## src/rtl/cpu_types_pkg.sv

```systemverilog
// Shared CPU-side types: RAM handshake status, word type, and the memory arbiter FSM states.
package cpu_types_pkg;

  localparam int WORD_W = 32;
  localparam int WDOG_W = 8;

  typedef logic [WORD_W-1:0] word_t;

  typedef enum logic [1:0] {
    FREE   = 2'b00,
    BUSY   = 2'b01,
    ACCESS = 2'b10,
    ERROR  = 2'b11
  } ramstate_t;

  typedef enum logic [1:0] {
    IDLE = 2'b00,
    DACC = 2'b01,
    IACC = 2'b10,
    DONE = 2'b11
  } arb_state_t;

endpackage

```

## src/rtl/mem_watchdog.sv

```systemverilog
// Saturating access-duration counter; expired is high once TIMEOUT cycles have been counted.
module mem_watchdog
  import cpu_types_pkg::*;
#(
  parameter int TIMEOUT = 64
) (
  input  logic CLK,
  input  logic RST,
  input  logic clear,
  input  logic enable,
  output logic expired
);

  localparam logic [WDOG_W-1:0] LIMIT = WDOG_W'(TIMEOUT);

  logic [WDOG_W-1:0] count_reg;

  always_ff @(posedge CLK or posedge RST) begin
    if (RST) begin
      count_reg <= '0;
    end else if (clear) begin
      count_reg <= '0;
    end else if (enable && (count_reg != LIMIT)) begin
      count_reg <= count_reg + 1'b1;
    end
  end

  assign expired = (count_reg == LIMIT);

endmodule

```

## src/rtl/mem_arbiter.sv

```systemverilog
// Single-port RAM arbiter: data beats instruction, no preemption, registered hits/loads,
// and a watchdog that turns a hung RAM access into a completed, faulted transaction.
module mem_arbiter
  import cpu_types_pkg::*;
#(
  parameter int ADDR_W  = 32,
  parameter int DATA_W  = 32,
  parameter int TIMEOUT = 64
) (
  input  logic              CLK,
  input  logic              RST,
  input  logic              imemREN,
  input  logic [ADDR_W-1:0] imemaddr,
  output logic              ihit,
  output logic [DATA_W-1:0] imemload,
  input  logic              dmemREN,
  input  logic              dmemWEN,
  input  logic [ADDR_W-1:0] dmemaddr,
  input  logic [DATA_W-1:0] dmemstore,
  output logic              dhit,
  output logic [DATA_W-1:0] dmemload,
  output logic              ramREN,
  output logic              ramWEN,
  output logic [ADDR_W-1:0] ramaddr,
  output logic [DATA_W-1:0] ramstore,
  input  logic [DATA_W-1:0] ramload,
  input  logic [1:0]        ramstate,
  output logic              fault
);

  arb_state_t        state_reg, state_next;
  logic [ADDR_W-1:0] addr_reg, addr_next;
  logic [DATA_W-1:0] store_reg, store_next;
  logic [DATA_W-1:0] iload_reg, iload_next;
  logic [DATA_W-1:0] dload_reg, dload_next;
  logic              write_reg, write_next;
  logic              fault_reg, fault_next;
  logic              ihit_reg, ihit_next;
  logic              dhit_reg, dhit_next;

  ramstate_t ram_st;
  logic      in_access;
  logic      wd_clear;
  logic      wd_expired;
  logic      exit_ok;
  logic      exit_bad;

  assign ram_st    = ramstate_t'(ramstate);
  assign in_access = (state_reg == DACC) || (state_reg == IACC);
  // A real ACCESS wins over a watchdog expiry seen in the same cycle.
  assign exit_ok   = in_access && (ram_st == ACCESS);
  assign exit_bad  = in_access && !exit_ok && ((ram_st == ERROR) || wd_expired);

  mem_watchdog #(
    .TIMEOUT(TIMEOUT)
  ) u_watchdog (
    .CLK    (CLK),
    .RST    (RST),
    .clear  (wd_clear),
    .enable (in_access),
    .expired(wd_expired)
  );

  always_comb begin
    state_next = state_reg;
    addr_next  = addr_reg;
    store_next = store_reg;
    iload_next = iload_reg;
    dload_next = dload_reg;
    write_next = write_reg;
    fault_next = fault_reg;
    ihit_next  = 1'b0;
    dhit_next  = 1'b0;
    wd_clear   = 1'b0;

    case (state_reg)
      IDLE: begin
        if (dmemREN || dmemWEN) begin
          addr_next  = dmemaddr;
          store_next = dmemstore;
          write_next = dmemWEN;
          wd_clear   = 1'b1;
          state_next = DACC;
          if (dmemREN && dmemWEN) begin
            fault_next = 1'b1;
          end
        end else if (imemREN) begin
          addr_next  = imemaddr;
          write_next = 1'b0;
          wd_clear   = 1'b1;
          state_next = IACC;
        end
      end
      DACC, IACC: begin
        if (exit_ok || exit_bad) begin
          state_next = DONE;
          if (state_reg == DACC) begin
            dload_next = exit_ok ? ramload : '1;
            dhit_next  = 1'b1;
          end else begin
            iload_next = exit_ok ? ramload : '1;
            ihit_next  = 1'b1;
          end
          if (exit_bad) begin
            fault_next = 1'b1;
          end
        end
      end
      DONE: begin
        state_next = IDLE;
      end
      default: begin
        state_next = IDLE;
      end
    endcase
  end

  always_ff @(posedge CLK or posedge RST) begin
    if (RST) begin
      state_reg <= IDLE;
      addr_reg  <= '0;
      store_reg <= '0;
      iload_reg <= '0;
      dload_reg <= '0;
      write_reg <= 1'b0;
      fault_reg <= 1'b0;
      ihit_reg  <= 1'b0;
      dhit_reg  <= 1'b0;
    end else begin
      state_reg <= state_next;
      addr_reg  <= addr_next;
      store_reg <= store_next;
      iload_reg <= iload_next;
      dload_reg <= dload_next;
      write_reg <= write_next;
      fault_reg <= fault_next;
      ihit_reg  <= ihit_next;
      dhit_reg  <= dhit_next;
    end
  end

  // write_reg is cleared on instruction grants, so it alone selects the strobe.
  assign ramREN   = in_access && !write_reg;
  assign ramWEN   = (state_reg == DACC) && write_reg;
  assign ramaddr  = addr_reg;
  assign ramstore = store_reg;
  assign ihit     = ihit_reg;
  assign dhit     = dhit_reg;
  assign imemload = iload_reg;
  assign dmemload = dload_reg;
  assign fault    = fault_reg;

endmodule

```

## config.mk

```make
export PLATFORM = asap7
export DESIGN_NAME = mem_arbiter
export DESIGN_NICKNAME = d
export VERILOG_FILES = /design/src/rtl/cpu_types_pkg.sv /design/src/rtl/mem_watchdog.sv /design/src/rtl/mem_arbiter.sv
export SDC_FILE = /design/constraint.sdc
export NUM_CORES = 1
export LEC_CHECK = 0
export BUFFER_PORTS_ARGS = -buffer_cell BUFx4_ASAP7_75t_R
export CORE_MARGIN = 1.5
export CORE_UTILIZATION = 52
export CORNER = TC
export CTS_CLUSTER_SIZE = 10
export DETAILED_ROUTE_END_ITERATION = 8
export HOLD_SLACK_MARGIN = 12.0
export PLACE_DENSITY = 0.79
export REMOVE_ABC_BUFFERS = 1
export SETUP_SLACK_MARGIN = 50.0
export SLEW_MARGIN = 20
export SYNTH_ARGS = -nofsm -noshare
export SYNTH_HDL_FRONTEND = slang
export SYNTH_SLANG_ARGS = --single-unit
```

## constraint.sdc

```tcl
# times in ps, capacitances in fF
create_clock -name CLK -period 420 [get_ports CLK]
set_input_delay 0 -clock CLK [delete_from_list [all_inputs] [get_ports CLK]]
set_output_delay 0 -clock CLK [all_outputs]
set_load 2 [all_outputs]
```

==> impl_results.md, run 1 <==
- Layout cell share with drive strength beyond 1: 61.2%
- Seq/Total Area, Yosys: 54.0%
- Clock skew: 5.92 ps
- Min-Delay Path Class: input port to flop
- Global placement routability congestion: 0.567
- GR Layer Usage M2: 28.1%
- Clock Latency Late Sink: 85 ps
- Footprint of the multi-input gates: 34.9 um2
- Maxcap violations: 0
- Xor and xnor area share after synthesis: 0.322%
- Width of the die: 16.8 um
- Worst rel slew slack: 22.7%
- Grt M3 use: 26.0%
- Vias per inst: 6.94
- Cell Rows: 50
- DRT iter0 DRCs: 327
- Fillers: 511
- Num ports: 268
- Layout Cells excl Fill: 1612
- CTS Buf Count: 17
- DR pass1 iterations: 4
- Flops & latches, synth: 142
- GR Util M4: 7.59%
- Yosys top cell area share: 54.0%
- Final Max Tran Viols: 0
- DRT antenna net count: 0
- Port bufs: 267
- Min cycle time layout: 355 ps
- Post-Route WL: 4090 um
- YS warnings: 1
- Cells after Synth: 679
- Max VDD drop: 4.98 mV
- Final setup viols: 0
- PD cells: 15400 nW/um2
- Count leader, synth: DFFASRHQNx1
- CTS sink cnt: 142
- Avg Inst Size Synth: 0.147 um2
- CP endpoint kind: flop
- Simple-gate share of the synthesized area: 12.5%
- P_leak: 140 nW
- Synth-to-layout area growth: 69.6%
- Post-CTS Setup Repair Bufs: 0
- Die span in y: 16.8 um
- Die area: 284 um2
- Initial cell density of the core: 53.4%
- Routed M4 length: 755 um
- Top_reg_cell synth: DFFASRHQNx1
- CTS tree: done
- DR WL/cell: 2.53 um
- Cell Area, Synth: 99.7 um2
- Antenna diode count: 0
- Max Buffers Root-to-Sink: 2
- CTS H-tree lvls: 4
- Tot GR Track Use: 13.4%
- Clk root buf: BUFx4
- Adder-Cell Fraction of Synth Area: 0%
- Final Net Count: 1635
- Main combinational cell family by area after synthesis: compound AO/OA/AOI/OAI gates
- Complex-gate fraction of the synthesized area: 22.2%
- FMAX: 2820 MHz
- M3 WL post-DR: 2020 um
- Final Hold Fails: 0
- Vias in the first global route: 8803
- Setup TNS: 0 ps
- Final period utilization: 84.4%
- CP arrival: 420 ps
- PnR Total Power: 2.60 mW
- Vias after detailed routing: 11200
- Most used routing layer: M2
- Clk slew on worst S/H paths: 17 ps
- Synth cell types: 25
- Hold-fix buffers at CTS: 236
- Wl on M2: 1100 um
- Hold WS: 14.4 ps
- Actual slew at the worst max-slew pin: 247 ps
- Max FO, Critical Path: 34
- Startpoint types: flop
- Outcome: finished clean
- Yosys top cell by area: DFFASRHQNx1
- Largest net degree at the start of global routing: 69
- Grt total ovfl: 0
- Core area: 187 um2
- Global-route wire length before repair: 4820 um
- RSZ-0062 raised after global routing: no
- Fraction of registers with async set/reset: 100%
- Top post-synthesis cells by area: DFFASRHQNx1, OA21x2, INVx1
- Register area: 53.8 um2
- Critical path class: flop to flop
- Dpl cells: 1143
- Residual DRC count: 0
- CP required: 486 ps
- Top post-synthesis cells by count: DFFASRHQNx1, INVx1, OA21x2
- Final HPWL DP: 1910 um
[path summary, 6_finish.rpt]
| check | from | end | slack, ps | cells past startpoint |
|---|---|---|---|---|
| min | dmemstore[18] | ramstore[18] | 14 | 6 |
| max in group asynchronous | RST | imemload[15] | 340 | 7 |
| max | u_watchdog.count_reg[1] | imemload[23] | 65 | 5 |
| max reg2reg | u_watchdog.count_reg[1] | imemload[23] | 65 | 5 |
| min in group asynchronous | RST | ramaddr[13] | 24 | 7 |
| min reg2reg | dmemload[11] | dmemload[11] | 72 | 2 |
[through the flow]
step                      area, um2  utilization [%]  setup WS, ps
after floorplan                 101                -         0.294
after global placement          132             70.9           106
after detailed placement        132             70.9           101
after CTS                       154             82.7          80.6
after global routing            169             90.6          62.9
final                           169             90.6          65.4
[cells in the final DEF (no fill, tap or decap), drive strengths merged]
cell type and instances:
AND5 1, OA211 3, AND4 3, AND2 2
OA31 1, BUF 734, OR2 34, OAI21 3
AO21 68, TIEHI 142, OR5 32, OA22 32
AND3 7, OA21 104, NOR2 3, INV 153
XOR2 1, OR3 38, NAND2 5, DFFASRHQN 142
XNOR2 1, OR4 3
[routing by layer]
metal,share of wire [%],up-vias
M2,27,5715
M7,0,-
M6,0.12,0
M5,4.9,4
M4,18,205
M1,-,3754
M3,50,1508
[final cells by class]
class                           count  share of cell area, %
Clock buffer                       19                   2.22
Clock inverter                     12                  0.629
Inverter                          141                   3.67
Multi-Input combinational cell    341                   20.6
Sequential cell                   142                   31.8
Tap cell                          100                   1.72
Tie cell                          142                   3.67
Timing Repair Buffer              715                   35.6
[critical path, cell delays in order (launching register included)]
cell and delay [ps]:
DFFASRHQNx1 80, AND4x1 41, AND5x2 49, OA211x2 82, OA22x2 46, BUFx2 20
[logic make-up after synthesis]
logic type | Yosys count
simple gates | 128
compound gates | 211
flops | 142
buf+inv | 195
xor+xnor | 2
other cells | 1
[power breakdown]
part           switching [mW]  total [mW]  internal (mW)
combinational           0.645        1.44          0.797
clock                   0.178       0.376          0.198
sequential             0.0863       0.782          0.695
total                   0.910        2.60           1.69
(Power assumes the default switching activity.)
==> run 2, diff against run 1 <==
Clock period 420 ps to 360 ps, I/O delays scaled along.
==> impl_results.md, run 2 (synthesis gave the netlist of run 1 again) <==
- Vias per inst: 7.03 (was 6.94)
- Final period utilization: 85.5% (was 84.4%)
- Vias after detailed routing: 11400 (was 11200)
- Layout cell share with drive strength beyond 1: 61.5% (was 61.2%)
- Worst rel slew slack: 50.4% (was 22.7%)
- CP Launch Point: state_reg[1] (was u_watchdog.count_reg[1])
- Max FO, Critical Path: 37 (was 34)
- Min-Delay Path Class: input port to flop (unchanged)
- Startpoint types: flop (unchanged)
- RSZ-0062 raised after global routing: no (unchanged)
- Grt total ovfl: 0 (unchanged)
- Clk slew on worst S/H paths: 17 ps (about the same)
- Most frequent cells in the layout: BUFx2, BUFx4, DFFASRHQNx1, TIEHIx1, INVx1 (unchanged)
- Final Hold Fails: 0 (unchanged)
- CTS tree: done (unchanged)
- Port bufs: 267 (unchanged)
- Global-route wire length before repair: 4870 um (was 4820 um)
- DR pass1 iterations: 4 (unchanged)
- Antenna diode count: 0 (unchanged)
- Dpl cells: 1149 (was 1143)
- DRT antenna net count: 0 (unchanged)
- Worst r2r src: state_reg[1] (was u_watchdog.count_reg[1])
- Final HPWL DP: 1930 um (was 1910 um)
- Hold path cells: 6 (unchanged)
- Final Net Count: 1645 (was 1635)
- Maxcap violations: 0 (unchanged)
- Final Cell Area: 171 um2 (was 169 um2)
- Num ports: 268 (unchanged)
- Die span in y: 16.8 um (unchanged)
- Clock Latency Late Sink: 84 ps (was 85 ps)
- P_leak: 141 nW (was 140 nW)
- CP endpoint kind: flop (unchanged)
- Layout Cells excl Fill: 1623 (was 1612)
- FMAX: 3250 MHz (was 2820 MHz)
- DRT iter0 DRCs: 343 (was 327)
- Largest net degree at the start of global routing: 76 (was 69)
- Max Buffers Root-to-Sink: 2 (unchanged)
- Outcome: finished clean (unchanged)
- CTS H-tree lvls: 4 (unchanged)
- CP required: 424 ps (was 486 ps)
- Fillers: 492 (was 511)
- DP Area: 133 um2 (was 132 um2)
- Worst R2R Path Depth: 5 (unchanged)
- Register area: 53.8 um2 (unchanged)
- CTS sink cnt: 142 (unchanged)
- Die area: 284 um2 (unchanged)
- Core area: 187 um2 (unchanged)
- Actual slew at the worst max-slew pin: 159 ps (was 247 ps)
- Post-Route WL: 4260 um (was 4090 um)
- Cell Rows: 50 (unchanged)
- Residual DRC count: 0 (unchanged)
- Tot GR Track Use: 13.5% (was 13.4%)
- Initial cell density of the core: 53.4% (unchanged)
- Clock skew: 5.09 ps (was 5.92 ps)
- CP arrival: 372 ps (was 420 ps)
- PD cells: 17200 nW/um2 (was 15400 nW/um2)
- Clk root buf: BUFx4 (unchanged)
- Final setup viols: 0 (unchanged)
- Max VDD drop: 6.37 mV (was 4.98 mV)
- Footprint of the multi-input gates: 35.2 um2 (was 34.9 um2)
- Critical path class: flop to flop (unchanged)
- Hold_sp: dmemstore[26] (was dmemstore[18])
- Min cycle time layout: 308 ps (was 355 ps)
- Global placement routability congestion: 0.567 (about the same)
- Most common cell after layout, fill and taps aside: BUFx2 (unchanged)
- Setup TNS: 0 ps (unchanged)
- Width of the die: 16.8 um (unchanged)
- Synth-to-layout area growth: 71.4% (was 69.6%)
- Final Max Tran Viols: 0 (unchanged)
- Vias in the first global route: 8821 (was 8803)
- CTS Buf Count: 17 (unchanged)
- DR WL/cell: 2.62 um (was 2.53 um)
-- run 2: cell count changes in the layout (fill, tap and decap cells not counted) --
cell	change
BUFx2	-3
BUFx3	+6
OA211x2	+2
INVx5	-1
OA21x2	+1
BUFx6f	+3
CKINVDCx5p33	+1
CKINVDCx6p67	+1
BUFx4f	+1
INVx3	-3
INVx6	+2
INVx4	+1
-- run 2: worst max-delay path, cell delays in order, from the launching register on --
cell         delay (ps)
DFFASRHQNx1          72
AND2x2               34
BUFx3                44
NAND2x1              28
BUFx3                51
OA21x2               38
-- run 2: cell type report --
| type | instances | area share [%] |
|---|---|---|
| multi-input cells | 344 | 20.6 |
| repair buffers | 722 | 35.8 |
| well taps | 100 | 1.71 |
| inverters | 141 | 3.63 |
| clock buffers | 19 | 2.12 |
| tie cells | 142 | 3.63 |
| clock inverters | 13 | 1.01 |
| flip-flops and latches | 142 | 31.5 |
-- run 2: metal layers --
layer / routed length [um] / track usage, %
M2: 1110 / 27.7
M3: 2100 / 26.5
M4: 833 / 8.11
M5: 214 / 4.36
M6: 4 / 0.111
M7: 0 / 0
-- run 2: worst paths after layout --
check / slack, ps / end
max: 52 / ramstore[25]
min: 15 / ramstore[26]
max reg2reg: 52 / ramstore[25]
min reg2reg: 71 / fault
max in group asynchronous: 262 / dmemload[2]
min in group asynchronous: 24 / dmemload[13]
-- run 2: power by group --
| part | total (mW) | switching, mW | internal (mW) |
|---|---|---|---|
| clock network | 0.444 | 0.217 | 0.227 |
| logic | 1.59 | 0.733 | 0.853 |
| registers | 0.910 | 0.0988 | 0.811 |
-- run 2: stage by stage --
stage | setup WS [ps] | utilization [%] | hold WS [ps] | total power [mW]
3_3_place_gp | 45.6 | 71.1 | 34.6 | 2.21
4_1_cts | 45.1 | 83.8 | -22.9 | 2.73
3_5_place_dp | 43.7 | 71.3 | 34.8 | 2.23
6_report | 52.4 | 91.6 | 15.0 | 2.94
5_1_grt | 51.1 | 91.6 | 12.9 | 3.00
2_1_floorplan | -59.7 | - | 10.7 | 1.69
-- run 2: timing repair --
action | 4_1_cts | 5_1_grt
endpoints found under the hold margin | 213 | 66
cloned | 3 | 0
hold buffers | 241 | 193
pin swaps | 2 | 1
setup buffers | 0 | 5
setup endpoints to repair | 97 | 39
==> run 3, diff against run 2 <==
Settings changed: CELL_PAD_IN_SITES_DETAIL_PLACEMENT from default to 1, CELL_PAD_IN_SITES_GLOBAL_PLACEMENT from default to 1, CORE_UTILIZATION 52 to 40.
==> impl_results.md, run 3 (synthesis gave the netlist of run 1 again) <==
- FMAX: 3330 MHz (was 3250 MHz)
- Max FO, Critical Path: 27 (was 37)
- Num ports: 268 (unchanged)
- CTS sink cnt: 142 (unchanged)
- Final Net Count: 1675 (was 1645)
- Max VDD drop: 6.77 mV (was 6.37 mV)
- Post-Route WL: 4680 um (was 4260 um)
- Clk slew on worst S/H paths: 16 ps (was 17 ps)
- Max Buffers Root-to-Sink: 2 (unchanged)
- Clock power frac: 15.9% (was 15.1%)
- Width of the die: 18.8 um (was 16.8 um)
- Int Pwr: 1.93 mW (was 1.89 mW)
- Vias after detailed routing: 11300 (was 11400)
- DRT iter0 DRCs: 263 (was 343)
- CTS H-tree lvls: 4 (unchanged)
- CTS Buf Count: 17 (unchanged)
- Dpl cells: 1167 (was 1149)
- Most common cell after layout, fill and taps aside: BUFx2 (unchanged)
- Dpl ws: 45.2 ps (was 43.7 ps)
- Final setup viols: 0 (unchanged)
- Delay-heaviest family, CP: compound AO/OA/AOI/OAI gates (was buffers and inverters)
- Min-Delay Path Class: input port to flop (unchanged)
- Final WS setup: 59.4 ps (was 52.4 ps)
- Min cycle time layout: 301 ps (was 308 ps)
- PD cells: 17100 nW/um2 (was 17200 nW/um2)
- Final HPWL DP: 2100 um (was 1930 um)
- Final Hold Fails: 0 (unchanged)
- Largest net degree at the start of global routing: 143 (was 76)
- Final Cell Area: 174 um2 (was 171 um2)
- Vias in the first global route: 9185 (was 8821)
- Seq pwr share: 30.5% (was 31.0%)
- Residual DRC count: 0 (unchanged)
- Final Max Tran Viols: 0 (unchanged)
- Grt total ovfl: 0 (unchanged)
- P_leak: 144 nW (was 141 nW)
- Cell Rows: 58 (was 50)
- DRT antenna net count: 0 (unchanged)
- Final core occ: 70.3% (was 91.6%)
- Core area: 247 um2 (was 187 um2)
- Port bufs: 267 (unchanged)
- Startpoint types: flop (unchanged)
- Outcome: finished clean (unchanged)
- Sw Share: 35.1% (was 35.7%)
- Hold WS: 17.1 ps (was 15.0 ps)
- CP endpoint kind: flop (unchanged)
- Global-route wire length before repair: 5220 um (was 4870 um)
- Clock Latency Late Sink: 84 ps (about the same)
- PnR Total Power: 2.97 mW (was 2.94 mW)
- Maxcap violations: 0 (unchanged)
- Clock skew: 5.74 ps (was 5.09 ps)
- DR WL/cell: 2.80 um (was 2.62 um)
- Logic pwr share: 53.6% (was 53.9%)
- Tot GR Track Use: 11.9% (was 13.5%)
- Die area: 353 um2 (was 284 um2)
- Final period utilization: 83.5% (was 85.5%)
- Fillers: 2054 (was 492)
- Worst rel slew slack: 1.52% (was 50.4%)
- Critical path class: flop to flop (unchanged)
- Layout Cells excl Fill: 1669 (was 1623)
- Net switching power: 1.04 mW (was 1.05 mW)
- Crit path buffers/inverters: 2 (unchanged)
- Layout cell share with drive strength beyond 1: 62.3% (was 61.5%)
- CTS tree: done (unchanged)
- RSZ-0062 raised after global routing: no (unchanged)
- Synth-to-layout area growth: 74.1% (was 71.4%)
- Setup TNS: 0 ps (unchanged)
- Antenna diode count: 0 (unchanged)
- DR pass1 iterations: 4 (unchanged)
- Initial cell density of the core: 40.4% (was 53.4%)
- Actual slew at the worst max-slew pin: 315 ps (was 159 ps)
- Critical path's slowest cell: OAI21x1 (was DFFASRHQNx1)
- Global placement routability congestion: 0.543 (was 0.567)
- DP Area: 134 um2 (was 133 um2)
- Most frequent cells in the layout: BUFx2, BUFx4, DFFASRHQNx1, TIEHIx1, INVx1 (unchanged)
- CP Cell Sequence: AND2x2 -> OAI21x1 -> BUFx3 -> AO21x1 -> BUFx2 -> OA21x2 (was AND2x2 -> BUFx3 -> NAND2x1 -> BUFx3 -> OA21x2)
- Clk root buf: BUFx4 (unchanged)
- Vias per inst: 6.77 (was 7.03)
- CP peak stage delay: 71 ps (was 72 ps)
- CP required: 436 ps (was 424 ps)
- CP arrival: 377 ps (was 372 ps)
- Die span in y: 18.8 um (was 16.8 um)
run 3: cell types whose count changed in the layout (fill, tap and decap cells not counted), sizes merged:
| cell | change |
|---|---|
| CKINVDC | -1 |
| BUF | +36 |
| INV | -3 |
| OA211 | -2 |
run 3: power groups by stage:
stage	Clock [mW]	Sequential (mW)	Combinational, mW
after floorplan	0	0.908	0.782
after global placement	0	0.889	1.35
after detailed placement	0	0.895	1.35
after global routing	0.486	0.913	1.64
final	0.473	0.907	1.59
after CTS	0.472	0.884	1.44
run 3: what timing repair did:
item                                    CTS  global route
endpoints found under the setup margin   33            70
gates cloned                              1             0
setup buffers                             0             2
hold endpoints to repair                276            76
pin swaps                                 0             1
resized for setup                         0             1
hold buffers                            242           225
run 3: area by class of cell:
cell class / instances / area, um2 / area share (%)
Tap cell: 116 / 3.38 / 1.95
Clock inverter: 9 / 1.06 / 0.613
Sequential cell: 142 / 53.8 / 31.0
Multi-Input combinational cell: 342 / 35.0 / 20.2
Tie cell: 142 / 6.21 / 3.58
Timing Repair Buffer: 754 / 63.4 / 36.5
Clock buffer: 23 / 4.51 / 2.60
Inverter: 141 / 6.21 / 3.58
run 3: final timing paths:
path / start / end / slack (ps) / depth (start not counted)
max: state_reg[0] / ramaddr[6] / 59 / 6
min: imemaddr[26] / ramaddr[26] / 17 / 6
max reg2reg: state_reg[0] / ramaddr[6] / 59 / 6
min reg2reg: imemload[9] / imemload[9] / 72 / 2
max in group asynchronous: RST / imemload[13] / 218 / 7
min in group asynchronous: RST / ramstore[29] / 29 / 7
run 3: routing by layer:
metal	global-route usage, %	vias to the layer above	routed length (um)
M1	-	3837	-
M2	23.7	6146	1410
M3	24.0	1169	2320
M4	7.72	152	785
M5	3.28	0	158
M6	0	0	0
M7	0	-	0
run 3: worst register-to-register path: stages (launching register included):
cell	delay, ps
DFFASRHQNx1	61
AND2x2	29
OAI21x1	72
BUFx3	68
AO21x1	29
BUFx2	19
OA21x2	17
